$ cat config.mk
export PLATFORM = asap7
export DESIGN_NAME = uart_tx_cfg
export DESIGN_NICKNAME = d
export VERILOG_FILES = /design/src/rtl/uart_tx_cfg.sv
export SDC_FILE = /design/constraint.sdc
export NUM_CORES = 1
export LEC_CHECK = 0
export BUFFER_PORTS_ARGS = -buffer_cell BUFx4_ASAP7_75t_R
export CORE_ASPECT_RATIO = 0.7
export CORE_MARGIN = 1
export CORE_UTILIZATION = 60
export CORNER = WC
export DETAILED_ROUTE_END_ITERATION = 7
export GPL_TIMING_DRIVEN = 0
export PLACE_DENSITY = 0.81
export SLEW_MARGIN = 5
export SYNTH_ARGS = -nofsm -noshare
export SYNTH_HDL_FRONTEND = slang
export SYNTH_SLANG_ARGS = --single-unit
$ cat constraint.sdc
# times in ps, capacitances in fF
create_clock -name clk -period 580 [get_ports clk]
set_input_delay 58 -clock clk [delete_from_list [all_inputs] [get_ports clk]]
set_output_delay 58 -clock clk [all_outputs]
set_load 3 [all_outputs]
$ cat src/rtl/uart_tx_cfg.sv
// ----------------------------------------------------------------------------
// uart_tx_cfg
//
// Configurable UART transmitter. A word is accepted over a valid/ready
// handshake and sent LSB-first on a line that idles high. Each frame is:
// start (0), DATA_BITS data bits, an optional parity bit, then STOP_BITS
// stop bits (1). Every bit lasts DIV = CLK_RATE/BR clock cycles.
//
// Ports:
//   clk        system clock, rising edge
//   reset_n    asynchronous active-low reset
//   tx_data    word to send, captured when tx_valid && tx_ready
//   tx_valid   tx_data holds a word to send
//   tx_ready   high while idle; a word may be accepted this cycle
//   tx_active  high from the start bit through the last stop bit
//   tx_serial  serial output line, idles high
//   tx_done    one-cycle pulse in the first idle cycle after a frame
//
// All outputs come straight from flops.
// ----------------------------------------------------------------------------
module uart_tx_cfg #(
    parameter int CLK_RATE    = 50000000,
    parameter int BR          = 9600,
    parameter int DATA_BITS   = 8,
    parameter int PARITY_MODE = 1,
    parameter int STOP_BITS   = 1
) (
    input  logic                 clk,
    input  logic                 reset_n,
    input  logic [DATA_BITS-1:0] tx_data,
    input  logic                 tx_valid,
    output logic                 tx_ready,
    output logic                 tx_active,
    output logic                 tx_serial,
    output logic                 tx_done
);

    localparam int DIV   = CLK_RATE / BR;
    // Keep the width at least one bit so an illegal DIV still reaches the
    // parameter check below instead of failing on a zero-width vector.
    localparam int CNT_W = (DIV > 2) ? $clog2(DIV) : 1;
    localparam int IDX_W = 4;

    localparam logic [CNT_W-1:0] BAUD_LAST = CNT_W'(DIV - 1);
    localparam logic [IDX_W-1:0] DATA_LAST = IDX_W'(DATA_BITS - 1);
    localparam logic [IDX_W-1:0] STOP_LAST = IDX_W'(STOP_BITS - 1);

    generate
        if (DIV < 2 || DATA_BITS < 5 || DATA_BITS > 9 ||
            PARITY_MODE < 0 || PARITY_MODE > 2 ||
            STOP_BITS < 1 || STOP_BITS > 2) begin : g_param_check
            $error("uart_tx_cfg: illegal parameter set (DIV=%0d DATA_BITS=%0d PARITY_MODE=%0d STOP_BITS=%0d)",
                   DIV, DATA_BITS, PARITY_MODE, STOP_BITS);
        end
    endgenerate

    typedef enum logic [2:0] {
        S_IDLE   = 3'd0,
        S_START  = 3'd1,
        S_DATA   = 3'd2,
        S_PARITY = 3'd3,
        S_STOP   = 3'd4
    } state_t;

    state_t                 state_q;
    logic [CNT_W-1:0]       baud_cnt_q;
    logic [IDX_W-1:0]       bit_idx_q;
    logic [DATA_BITS-1:0]   shift_q;
    logic                   parity_q;
    logic                   tx_serial_q;
    logic                   tx_ready_q;
    logic                   tx_active_q;
    logic                   tx_done_q;

    logic                   baud_wrap;
    logic [CNT_W-1:0]       baud_cnt_d;
    logic [DATA_BITS-1:0]   shift_d;
    logic                   parity_d;

    always_comb begin
        baud_wrap  = (baud_cnt_q == BAUD_LAST);
        baud_cnt_d = baud_wrap ? '0 : baud_cnt_q + CNT_W'(1);
        shift_d    = shift_q >> 1;
        // Odd parity is the inverted even parity of the word being accepted.
        parity_d   = (^tx_data) ^ (PARITY_MODE == 2);
    end

    always_ff @(posedge clk or negedge reset_n) begin
        if (!reset_n) begin
            state_q     <= S_IDLE;
            baud_cnt_q  <= '0;
            bit_idx_q   <= '0;
            shift_q     <= '0;
            parity_q    <= 1'b0;
            tx_serial_q <= 1'b1;
            tx_ready_q  <= 1'b1;
            tx_active_q <= 1'b0;
            tx_done_q   <= 1'b0;
        end else begin
            tx_done_q <= 1'b0;
            case (state_q)
                S_IDLE: begin
                    baud_cnt_q  <= '0;
                    bit_idx_q   <= '0;
                    tx_serial_q <= 1'b1;
                    tx_ready_q  <= 1'b1;
                    tx_active_q <= 1'b0;
                    if (tx_valid && tx_ready_q) begin
                        shift_q     <= tx_data;
                        parity_q    <= parity_d;
                        state_q     <= S_START;
                        tx_serial_q <= 1'b0;
                        tx_ready_q  <= 1'b0;
                        tx_active_q <= 1'b1;
                    end
                end
                S_START: begin
                    baud_cnt_q <= baud_cnt_d;
                    if (baud_wrap) begin
                        state_q     <= S_DATA;
                        tx_serial_q <= shift_q[0];
                    end
                end
                S_DATA: begin
                    baud_cnt_q <= baud_cnt_d;
                    if (baud_wrap) begin
                        shift_q <= shift_d;
                        if (bit_idx_q == DATA_LAST) begin
                            bit_idx_q <= '0;
                            if (PARITY_MODE != 0) begin
                                state_q     <= S_PARITY;
                                tx_serial_q <= parity_q;
                            end else begin
                                state_q     <= S_STOP;
                                tx_serial_q <= 1'b1;
                            end
                        end else begin
                            bit_idx_q   <= bit_idx_q + IDX_W'(1);
                            // The line is registered, so show the bit that
                            // becomes shift[0] after this shift.
                            tx_serial_q <= shift_q[1];
                        end
                    end
                end
                S_PARITY: begin
                    baud_cnt_q <= baud_cnt_d;
                    if (baud_wrap) begin
                        state_q     <= S_STOP;
                        tx_serial_q <= 1'b1;
                    end
                end
                S_STOP: begin
                    baud_cnt_q  <= baud_cnt_d;
                    tx_serial_q <= 1'b1;
                    if (baud_wrap) begin
                        if (bit_idx_q == STOP_LAST) begin
                            state_q     <= S_IDLE;
                            bit_idx_q   <= '0;
                            tx_ready_q  <= 1'b1;
                            tx_active_q <= 1'b0;
                            tx_done_q   <= 1'b1;
                        end else begin
                            bit_idx_q <= bit_idx_q + IDX_W'(1);
                        end
                    end
                end
                default: begin
                    state_q     <= S_IDLE;
                    baud_cnt_q  <= '0;
                    bit_idx_q   <= '0;
                    tx_serial_q <= 1'b1;
                    tx_ready_q  <= 1'b1;
                    tx_active_q <= 1'b0;
                end
            endcase
        end
    end

    assign tx_ready  = tx_ready_q;
    assign tx_active = tx_active_q;
    assign tx_serial = tx_serial_q;
    assign tx_done   = tx_done_q;

endmodule

* Yosys cells after proc, flatten, opt, wreduce, memory -nomap -nowiden *
Cells that the tools add are included.

operators by class
  add/subtract/negate cells = 2
  eq/ne operators = 13
  mux-type cells = 34
  bitwise gates (word level) = 2
  reduce and logical (&&, ||, !) cells = 14

operator list
  kind                                                              count
  13-bit two-way mux                                                2
  3-bit two-way mux                                                 7
  4-bit two-way mux                                                 4
  8-bit two-way mux                                                 2
  8-bit one-hot mux with 2 select lines                             1
  3-bit one-hot mux with 5 select lines                             1
  2-bit inequality test (second input constant)                     7
  13-bit by 1-bit adder with 13-bit output (second input constant)  1
  13-bit == test (second input constant)                            1
  1-bit two-way mux                                                 13
  4-bit one-hot mux with 3 select lines                             1
  3-bit AND reduction                                               4
  8-bit parity                                                      1
  7-bit AND reduction                                               1
  3-bit by 2-bit == test with 1-bit output (second input constant)  2
  1-bit one-hot mux with 3 select lines                             2
  4-bit by 1-bit adder with 4-bit output (second input constant)    1
  4-bit by 3-bit == test with 1-bit output (second input constant)  1
  4-bit logical NOT                                                 1
  1-bit one-hot mux with 4 select lines                             1
  4-bit OR reduction                                                1
  3-bit by 1-bit == test with 1-bit output (second input constant)  1
  3-bit == test (second input constant)                             1
  3-bit logical NOT                                                 1
  other kinds (6)                                                   7

storage, ports and cells
  register bits = 33
  input port bits = 11
  output and inout port bits = 4
  logic and storage cells = 74

* Depth between registers and ports, before layout *
Gate-level depths: netlist of run 1.

  word-level depth = 4
  mapped depth = 7
  depth with buffers taken out = 5

* Worst setup path before layout of run 1 *
Ideal clock, no wire load.

  path type = register to register
  from = register baud_cnt_q[0]
  to = register baud_cnt_q[12]
  setup time = 33.3 ps
  arrival = 429.8 ps
  required time = 546.7 ps
  path slack = 116.9 ps
  stages on the path, launching flop included = 6
  path buffers = 0
  period minus slack after synthesis = 463.1 ps
  cells stage by stage = DFFASRHQNx1 -> OR5x2 -> OR5x2 -> OR3x1 -> XNOR2x1 -> AND2x4

on the way
  word-level cells in the longest chain between the ends = 3
  elaborated cells between the ends (all ways) = 4
  those cells by class = 1 x add/sub; 1 x eq/ne; 2 x mux

ends and longest elaborated chain
  element                                                                            line    RTL
  from (decl)                                                                        66      logic [CNT_W-1:0] baud_cnt_q;
  from (signal assigned)                                                             118     baud_cnt_q <= baud_cnt_d;
  from (signal assigned)                                                             125     baud_cnt_q <= baud_cnt_d;
  from (signal assigned)                                                             146     baud_cnt_q <= baud_cnt_d;
  13-bit by 1-bit adder with 13-bit output / 13-bit == test (equally long branches)  82, 81
  13-bit two-way mux *                                                               82      baud_cnt_d = baud_wrap ? '0 : baud_cnt_q + CNT_W'(1);
  13-bit two-way mux *                                                               101     case (state_q)

Every way passes the cells marked *; elsewhere a longest branch is shown, timed or not.
A chain may end at the register's enable or synchronous reset.

* Final worst setup path of run 1 *
Ends and elaborated chain as after synthesis.

==> results.py, run 1 <==
metrics = {
    "run_status": {
        "status": "finished, final reports clean",
    },
    "timing": {
        "timing.final.crit_share_pct": 85.08,
        "finalSetupViolCount": 0,
        "hold_viol": 0,
        "rsz0062_at_grt": "false",
        "setup-tns-final_ps": 0,
        "fin_ws_ps": 86.51,
        "period_minus_slack_ps": 493.5,
        "clock.fmax_mhz": 2026,
        "clock_skew_ps": 8.333,
        "relSlewSlack_pct": 61.08,
        "tightest_slew_ps": 124.6,
        "finalMaxSlewViolations": 0,
    },
    "die": {
        "dieArea_sq_um": 79.44,
        "start_util_pct": 61.59,
        "fp.dieH_microns": 7.763,
        "row_count": 21,
        "die_w_microns": 10.23,
        "core_area_sq_um": 46.23,
        "ioPinCount": 15,
    },
    "synth": {
        "syn_area_sq_um": 28.48,
        "yosysSeqAreaShare_pct": 43.93,
        "avgSynthCellArea_sq_um": 0.1403,
        "ys_warn_count": 1,
        "synth.distinct_cells": 27,
        "synth_async_sr_flop_share_pct": 100.0,
        "synth-main-ff-cell": "DFFASRHQNx1",
        "synthCells": 203,
        "synth-seq-cells": 33,
    },
    "route": {
        "drc": 0,
        "wl_m2_microns": 203,
        "avgViaCountPerCell": 6.647,
        "dr_wl_m3_microns": 214,
        "final_antenna_net_count": 0,
        "first_iter_violations": 32,
        "drt-pass1-iter-count": 3,
        "route.m4.wl_microns": 60,
        "via_count": 1994,
        "wl_per_cell_microns": 1.633,
        "routed_wl_microns": 490,
    },
    "worst_setup_path": {
        "crit_type": "register to register",
        "critPathMostFrequentCell": "OR5x2",
        "critPathArrivalTime_ps": 541,
        "cp_slowest_cell": "DFFASRHQNx1",
        "crit_chain": "OR5x2 > OR5x2 > OR3x1 > XNOR2x1 > AND2x4",
        "endpoint_kind": "register",
        "cp_max_fo": 6,
        "cp_slowest_stage_delay_ps": 135,
        "critPathLaunchType": "register",
        "cp.required_ps": 627,
    },
    "grt": {
        "grt_pass1_vias": 1811,
        "busiest_layer": "M2",
        "grt_max_degree": 34,
        "gr-usage-m3_pct": 13.74,
        "track_usage_pct": 8.322,
        "use_m4_pct": 2.997,
        "use_m2_pct": 22.46,
        "grt_pass1_wl_microns": 823,
        "grt_remaining_overflow": 0,
    },
    "final_layout": {
        "area_growth_pct": 17.72,
        "nNetsFinal": 268,
        "nFillCells": 250,
        "final_cell_mix": "DFFASRHQNx1 (33), TIEHIx1 (33), INVx1 (25), AO21x1 (21)",
        "drive_above_1_share_pct": 30.62,
        "antenna_cells": 0,
    },
    "clocking": {
        "root_buffer": "BUFx2",
        "numCtsBuffers": 5,
        "path_clk_slew_ps": 47,
        "worstSkewPairLatency_ps": 77,
        "htreeDepth": 2,
        "cts_tree": "done",
        "clock-sinks": 33,
        "clock_path_buffers": 2,
    },
    "place": {
        "dp_slack_ps": 102.9,
        "gp_congestion": 0.5301,
        "io_buffer_count": 14,
        "dp_hpwl_microns": 373.1,
    },
    "pwr": {
        "finalPower_mw": 0.1868,
        "vdd_drop_max_uv": 2494,
        "power.density_nw_per_um2": 5574,
        "cellLeakagePower_nw": 351.8,
    },
    "min_path": {
        "min_path_type": "input port to register",
    },
    "job": {
        "max_cap_violations": 0,
    },
}
[synth_stat cells (3+ instances only)]
cell | instances | area (sq um)
AND2x2 | 14 | 1.225
AND3x1 | 14 | 1.225
AND4x1 | 3 | 0.3062
AND5x1 | 3 | 0.3499
AO21x1 | 21 | 1.837
AO221x1 | 3 | 0.4374
AO22x1 | 4 | 0.5249
AO32x1 | 3 | 0.3499
BUFx2 | 6 | 0.4374
DFFASRHQNx1 | 33 | 12.51
INVx1 | 25 | 1.094
NAND2x1 | 13 | 1.137
NOR2x1 | 7 | 0.6124
OA21x2 | 13 | 1.327
OAI21x1 | 6 | 0.6998
OR2x2 | 5 | 0.4374
OR3x1 | 6 | 0.5249
XNOR2x2 | 8 | 1.283
XOR2x2 | 5 | 0.8019
[state kept, by name, summed over array words and instances, names as in the netlist]
| name | flops |
|---|---|
| baud_cnt_q | 13 |
| shift_q | 8 |
| bit_idx_q | 4 |
| state_q | 3 |
| parity_q | 1 |
| tx_active | 1 |
| tx_done | 1 |
| tx_ready | 1 |
| tx_serial | 1 |
[critical path, delay by kind of cell, from the launching register on]
family | cells | cell delay [ps]
XOR/XNOR | 1 | 24
flip-flops | 1 | 135
AND/OR/NAND/NOR | 4 | 303
[cell type report]
cell class | count | area, sq um | share of cell area [%]
Sequential cell | 33 | 12.51 | 37.32
Clock buffer | 8 | 0.9185 | 2.740
Timing Repair Buffer | 15 | 1.502 | 4.480
Multi-Input combinational cell | 138 | 14.39 | 42.93
Buffer | 6 | 0.4374 | 1.305
Tap cell | 42 | 1.225 | 3.654
Tie cell | 33 | 1.443 | 4.306
Inverter | 25 | 1.094 | 3.262
[worst paths after layout]
check / endpoint / slack, ps / startpoint / cells past startpoint
min reg2reg: tx_active / 83 / tx_active / 1
min in group asynchronous: state_q[1] / 18 / reset_n / 2
max: baud_cnt_q[12] / 87 / baud_cnt_q[0] / 5
min: shift_q[7] / 18 / tx_data[7] / 2
max in group asynchronous: tx_serial / 494 / reset_n / 2
max reg2reg: baud_cnt_q[12] / 87 / baud_cnt_q[0] / 5
[routing by layer]
metal	part of all wire [%]	vias up
M2	41	1076
M1	-	765
M5	2.2	0
M6	0	0
M3	44	135
M7	0	-
M4	12	18
[logic make-up after synthesis]
group           count (synthesis)  synth area share, %
compound gates                 54                19.82
xor+xnor                       14                7.937
buf+inv                        31                5.376
flops                          33                43.93
other cells                     1               0.1536
simple gates                   70                22.79
[metrics by stage]
step / cells / utilization (%) / hold WS, ps / instance area, sq um
after detailed placement: 291 / 70.36 / 84.75 / 32.53
after floorplan: 235 / - / 15.16 / 29.87
after CTS: 300 / 72.50 / 16.00 / 33.52
final: 300 / 72.50 / 17.95 / 33.52
after global routing: 300 / 72.50 / 11.21 / 33.52
after global placement: 291 / 70.36 / 83.26 / 32.53
[power breakdown]
group / total [mW] / switching [mW] / internal (mW)
registers: 0.0767 / 0.0140 / 0.0626
clock network: 0.0383 / 0.0168 / 0.0215
logic: 0.0719 / 0.0306 / 0.0410
[timing repair]
action                    in CTS  in global routing
hold buffers                   1                  0
gates resized for setup        0                  0
setup buffers                  0                  0
hold endpoints to repair      31                  0
(Power assumes the default switching activity.)
==> inputs of run 2 (changes only) <==
Settings changed: CORE_UTILIZATION 60 to 54, GPL_TIMING_DRIVEN 0 to unset, PLACE_DENSITY 0.81 to 0.77, RECOVER_POWER set to 50.
Clock period 580 ps to 410 ps, I/O delays scaled along.
==> run 2 against run 1 <==
Effect of this change:
- the run now ends with negative setup slack unresolved
- fmax rose by 15%
- sequential cell count unchanged
- critical path depth is the same
- sequential power is 32% higher
- sequential share of layout area fell by 2.8 points
- clock power grew 5%
- power grew 44%
- die area grew 8.6%
- utilization decreased by 1.8 points
- largest power group is now combinational logic
- highest routed layer unchanged
==> results.py, run 2 (synthesized netlist as in run 1, its figures left out) <==
metrics = {
    "clocking": {
        "numCtsBuffers": 5,
        "root_buffer": "BUFx2",
        "htreeDepth": 2,
        "path_clk_slew_ps": 44,
        "clock-sinks": 33,
        "clock_path_buffers": 2,
        "cts_tree": "done",
        "worstSkewPairLatency_ps": 75,
    },
    "timing": {
        "period_minus_slack_ps": 430.5,
        "clock_skew_ps": 7.563,
        "hold_viol": 0,
        "timing.final.crit_share_pct": 105.0,
        "finalSetupViolCount": 14,
        "fin_ws_ps": -20.53,
        "clock.fmax_mhz": 2323,
        "finalMaxSlewViolations": 0,
        "relSlewSlack_pct": 29.73,
        "tightest_slew_ps": 224.9,
        "rsz0062_at_grt": "true",
    },
    "route": {
        "first_iter_violations": 65,
        "wl_m2_microns": 222,
        "drc": 0,
        "dr_wl_m3_microns": 215,
        "route.m4.wl_microns": 65,
        "drt-pass1-iter-count": 2,
        "final_antenna_net_count": 0,
        "avgViaCountPerCell": 6.336,
        "wl_per_cell_microns": 1.536,
        "routed_wl_microns": 516,
        "via_count": 2129,
        "dr.max_layer_used": "M5",
    },
    "die": {
        "row_count": 22,
        "die_w_microns": 10.68,
        "dieArea_sq_um": 86.23,
        "fp.dieH_microns": 8.075,
        "core_area_sq_um": 51.32,
        "ioPinCount": 15,
        "start_util_pct": 55.48,
    },
    "worst_setup_path": {
        "cp.required_ps": 455,
        "rrSetupSlack_ps": -21,
        "endpoint_kind": "register",
        "r2r_cells": 5,
        "r2r_end": "baud_cnt_q[12]",
        "critPathArrivalTime_ps": 475,
        "reg2reg_from": "baud_cnt_q[2]",
        "critPathLaunchType": "register",
        "crit_type": "register to register",
        "cp_max_fo": 3,
    },
    "job": {
        "max_cap_violations": 0,
    },
    "final_layout": {
        "top_regs": "baud_cnt_q: 13 flops, shift_q: 8 flops, bit_idx_q: 4 flops",
        "final_common_cell": "BUFx2",
        "nNetsFinal": 303,
        "area_growth_pct": 27.34,
        "regMostFlops": "baud_cnt_q",
        "drive_above_1_share_pct": 40.07,
        "stdcell_area_sq_um": 36.26,
        "final_cell_mix": "BUFx2 (39), DFFASRHQNx1 (33), TIEHIx1 (33), INVx1 (25), AO21x1 (20)",
        "largest_reg_flops": 13,
        "antenna_cells": 0,
    },
    "place": {
        "dp_slack_ps": -26.41,
        "dp_hpwl_microns": 400.4,
        "dpl_cell_area_sq_um": 34.69,
        "gp_congestion": 0.5348,
        "io_buffer_count": 14,
    },
    "run_status": {
        "violations": "negative setup slack",
        "status": "finished with violations",
    },
    "grt": {
        "grt_max_degree": 34,
        "track_usage_pct": 7.599,
        "grt_pass1_wl_microns": 831,
        "grt_remaining_overflow": 0,
        "grt_pass1_vias": 1816,
    },
    "min_path": {
        "min_path_type": "input port to register",
        "min_to": "shift_q[7]",
        "min_from": "tx_data[7]",
        "min_path_cells": 3,
    },
    "pwr": {
        "vdd_drop_max_uv": 3735,
        "cellLeakagePower_nw": 410.8,
        "power.density_nw_per_um2": 7426,
    },
}
-- run 2: cell type report --
type | count | area, sq um
tap | 44 | 1.283
sequential | 33 | 12.51
inverter | 25 | 1.094
multi-input combinational | 138 | 14.59
tie | 33 | 1.443
fill | 284 | 15.06
clock buffer | 7 | 0.6124
timing repair buffer | 56 | 4.724
-- run 2: repair_timing --
action                                  CTS  global route
endpoints found under the setup margin   25            22
hold buffers                              1             2
gates cloned                              0             0
gates resized for setup                   4             3
endpoints found under the hold margin    32             6
pin swaps                                 7             2
setup buffers                             5             2
-- run 2: where the power goes --
group / leakage (nW) / switching (mW) / internal (mW) / total, mW
Combinational: 330 / 0.0548 / 0.0727 / 0.128
Clock: 8.96 / 0.0223 / 0.0180 / 0.0403
Sequential: 72.0 / 0.0124 / 0.0887 / 0.101
Total: 411 / 0.0896 / 0.179 / 0.269
-- run 2: worst max path at each step --
stage	start	end	slack (ps)	cells past startpoint
2_1_floorplan	baud_cnt_q[1]	baud_cnt_q[12]	-49	5
3_3_place_gp	baud_cnt_q[0]	baud_cnt_q[12]	-21	5
4_1_cts	baud_cnt_q[0]	baud_cnt_q[8]	-19	6
3_5_place_dp	baud_cnt_q[0]	baud_cnt_q[12]	-26	5
5_1_grt	baud_cnt_q[4]	baud_cnt_q[12]	-30	5
6_report	baud_cnt_q[2]	baud_cnt_q[12]	-21	5
-- run 2: per-layer routing --
layer	vias to the layer above	global-route usage, %
M7	-	0
M6	0	0
M5	0	2.248
M4	16	2.729
M3	131	12.18
M2	1147	20.73
M1	835	-
-- run 2: critical path: stages (launching register included) --
cell         delay (ps)
DFFASRHQNx1         103
OR5x2                94
OR5x2                95
OR3x1                57
XNOR2x1              23
AND2x4               30
-- run 2: stage by stage --
step | setup TNS (ps) | util [%] | hold WS [ps] | std cells | total power, mW
after floorplan | -103.2 | - | -1.842 | 235 | 0.1918
after global placement | -137.4 | 67.59 | 73.27 | 319 | 0.2216
after detailed placement | -193.3 | 67.59 | 73.33 | 319 | 0.2227
after CTS | -60.38 | 69.89 | 2.273 | 332 | 0.2693
after global routing | -285.8 | 70.65 | 24.84 | 336 | 0.2794
final | -101.3 | 70.65 | 31.74 | 336 | 0.2693
==> inputs of run 3 (changes only) <==
--- a/config.mk
+++ b/config.mk
@@ -9,8 +9,7 @@
 export CORE_ASPECT_RATIO = 0.7
 export CORE_MARGIN = 1
-export CORE_UTILIZATION = 54
+export CORE_UTILIZATION = 30
 export CORNER = WC
 export DETAILED_ROUTE_END_ITERATION = 7
-export PLACE_DENSITY = 0.77
 export RECOVER_POWER = 50
 export SLEW_MARGIN = 5
==> constraint.sdc (replaced) <==
# times in ps, capacitances in fF
create_clock -name clk -period 410 [get_ports clk]
set_input_delay 82 -clock clk [delete_from_list [all_inputs] [get_ports clk]]
set_output_delay 82 -clock clk [all_outputs]
set_load 3 [all_outputs]
==> run 3 against run 2 <==
Effect of this change:
- the run still ends with negative setup slack unresolved
- sequential share of layout area fell by 0.12 points
- power increased by 1.9%
- first-iteration DRC count fell by 12%
- combinational power about the same
- clock skew fell by 2.7 ps
- cell count increased by 1.8%
- critical endpoint unchanged
- largest cell class unchanged
- largest power group unchanged
- highest routed layer unchanged
==> results.py, run 3 (synthesized netlist as in run 1, its figures left out) <==
metrics = {
    "final_layout": {
        "nNetsFinal": 295,
        "final_cell_mix": "DFFASRHQNx1 (33), TIEHIx1 (33), BUFx2 (27), INVx1 (25), AO21x1 (20)",
        "regMostFlops": "baud_cnt_q",
        "final_util_pct": 40.03,
        "drive_above_1_share_pct": 38.73,
        "layoutNonFillerInstCount": 342,
        "antenna_cells": 0,
        "top_regs": "baud_cnt_q: 13 flops, shift_q: 8 flops, bit_idx_q: 4 flops",
        "area_growth_pct": 27.80,
        "largest_reg_flops": 13,
        "stdcell_area_sq_um": 36.39,
    },
    "pwr": {
        "power.density_nw_per_um2": 7544,
        "cellLeakagePower_nw": 400.7,
        "vdd_drop_max_uv": 1396,
        "finalPower_mw": 0.2745,
    },
    "clocking": {
        "cts-hold-fix-buffers": 0,
        "cts_tree": "done",
        "path_clk_slew_ps": 30,
        "clock-sinks": 33,
        "worstSkewPairLatency_ps": 78,
        "root_buffer": "BUFx4",
        "clock_path_buffers": 2,
        "numCtsBuffers": 5,
        "htreeDepth": 2,
    },
    "run_status": {
        "violations": "negative setup slack",
        "status": "finished with violations",
    },
    "grt": {
        "grt_pass1_wl_microns": 870,
        "grt_pass1_vias": 1880,
        "track_usage_pct": 5.044,
        "grt_max_degree": 34,
        "grt_remaining_overflow": 0,
    },
    "die": {
        "ioPinCount": 15,
        "fp.dieH_microns": 10.15,
        "core_area_sq_um": 90.91,
        "die_w_microns": 13.64,
        "row_count": 29,
        "start_util_pct": 31.32,
        "dieArea_sq_um": 138.5,
    },
    "worst_setup_path": {
        "crit_path_end": "baud_cnt_q[12]",
        "rrSetupSlack_ps": -15,
        "critPathArrivalTime_ps": 475,
        "crit_type": "register to register",
        "cp_max_fo": 4,
        "cp.required_ps": 460,
        "reg2reg_from": "baud_cnt_q[4]",
        "r2r_end": "baud_cnt_q[12]",
        "crit_path_start": "baud_cnt_q[4]",
        "critPathLaunchType": "register",
        "r2r_cells": 5,
        "endpoint_kind": "register",
    },
    "timing": {
        "finalMaxSlewViolations": 0,
        "clock.fmax_mhz": 2354,
        "tightest_slew_ps": 231.8,
        "rsz0062_at_grt": "true",
        "fin_ws_ps": -14.78,
        "finalSetupViolCount": 3,
        "hold_viol": 0,
        "period_minus_slack_ps": 424.8,
        "clock_skew_ps": 4.891,
        "relSlewSlack_pct": 27.57,
        "timing.final.crit_share_pct": 103.6,
    },
    "route": {
        "wl_m2_microns": 251,
        "final_antenna_net_count": 0,
        "avgViaCountPerCell": 6.102,
        "via_count": 2087,
        "route.m4.wl_microns": 35,
        "drt-pass1-iter-count": 2,
        "first_iter_violations": 57,
        "dr_wl_m3_microns": 223,
        "drc": 0,
        "wl_per_cell_microns": 1.550,
        "routed_wl_microns": 530,
    },
    "place": {
        "dp_cells": 331,
        "gp_congestion": 0.5774,
        "io_buffer_count": 14,
        "dp_hpwl_microns": 396.9,
        "dpl_cell_area_sq_um": 34.86,
    },
    "min_path": {
        "min_path_type": "input port to register",
    },
    "job": {
        "max_cap_violations": 0,
    },
}
## run 3: changes by cell type in the layout (fill, tap and decap cells not counted), sizes merged
cell | previous run | this run
BUF | 63 | 55
## run 3: worst max-delay path, stage by stage (launching register included)
cell and delay, ps:
DFFASRHQNx1 94, OR5x2 92, OR5x2 98, OR3x1 60, XNOR2x1 23, AND2x4 30
## run 3: final cells by class
cell class / count / area [sq um]
flip-flops and latches: 33 / 12.51
tie cells: 33 / 1.443
inverters: 25 / 1.094
clock buffers: 7 / 0.7582
well taps: 58 / 1.691
fillers: 469 / 54.51
multi-input cells: 138 / 14.83
repair buffers: 48 / 4.068
## run 3: how the worst min path moves through the flow
stage	depth (start not counted)	slack (ps)	from	to
global route	2	43	tx_data[7]	shift_q[7]
floorplan	0	39	reset_n	tx_ready
finish	2	47	tx_data[7]	shift_q[7]
CTS	1	25	reset_n	baud_cnt_q[6]
detailed placement	1	85	tx_active	tx_active
global placement	1	83	tx_active	tx_active
## run 3: routing by layer
metal	GRT usage [%]	share of wire (%)
M7	0	0
M6	0	0
M5	1.851	3.8
M4	1.357	6.6
M3	8.489	42
M2	13.14	47
## run 3: where the power goes
part | internal, mW | switching [mW]
sequential | 0.0890 | 0.0118
clock | 0.0254 | 0.0234
combinational | 0.0696 | 0.0548
## run 3: per-stage QoR
step | hold WS, ps | worst slack, ps | TNS [ps]
finish | 46.83 | -14.78 | -39.95
global route | 43.15 | -21.05 | -129.0
CTS | 25.02 | -15.72 | -72.27
detailed placement | 84.84 | -20.86 | -49.90
global placement | 82.84 | -15.89 | -31.18
floorplan | 39.16 | -48.97 | -103.2
## run 3: timing repair
action,in CTS,in global routing
setup endpoints to repair,7,22
setup buffers,3,1
endpoints found under the hold margin,0,0
resized for setup,1,6
pin swaps,3,4
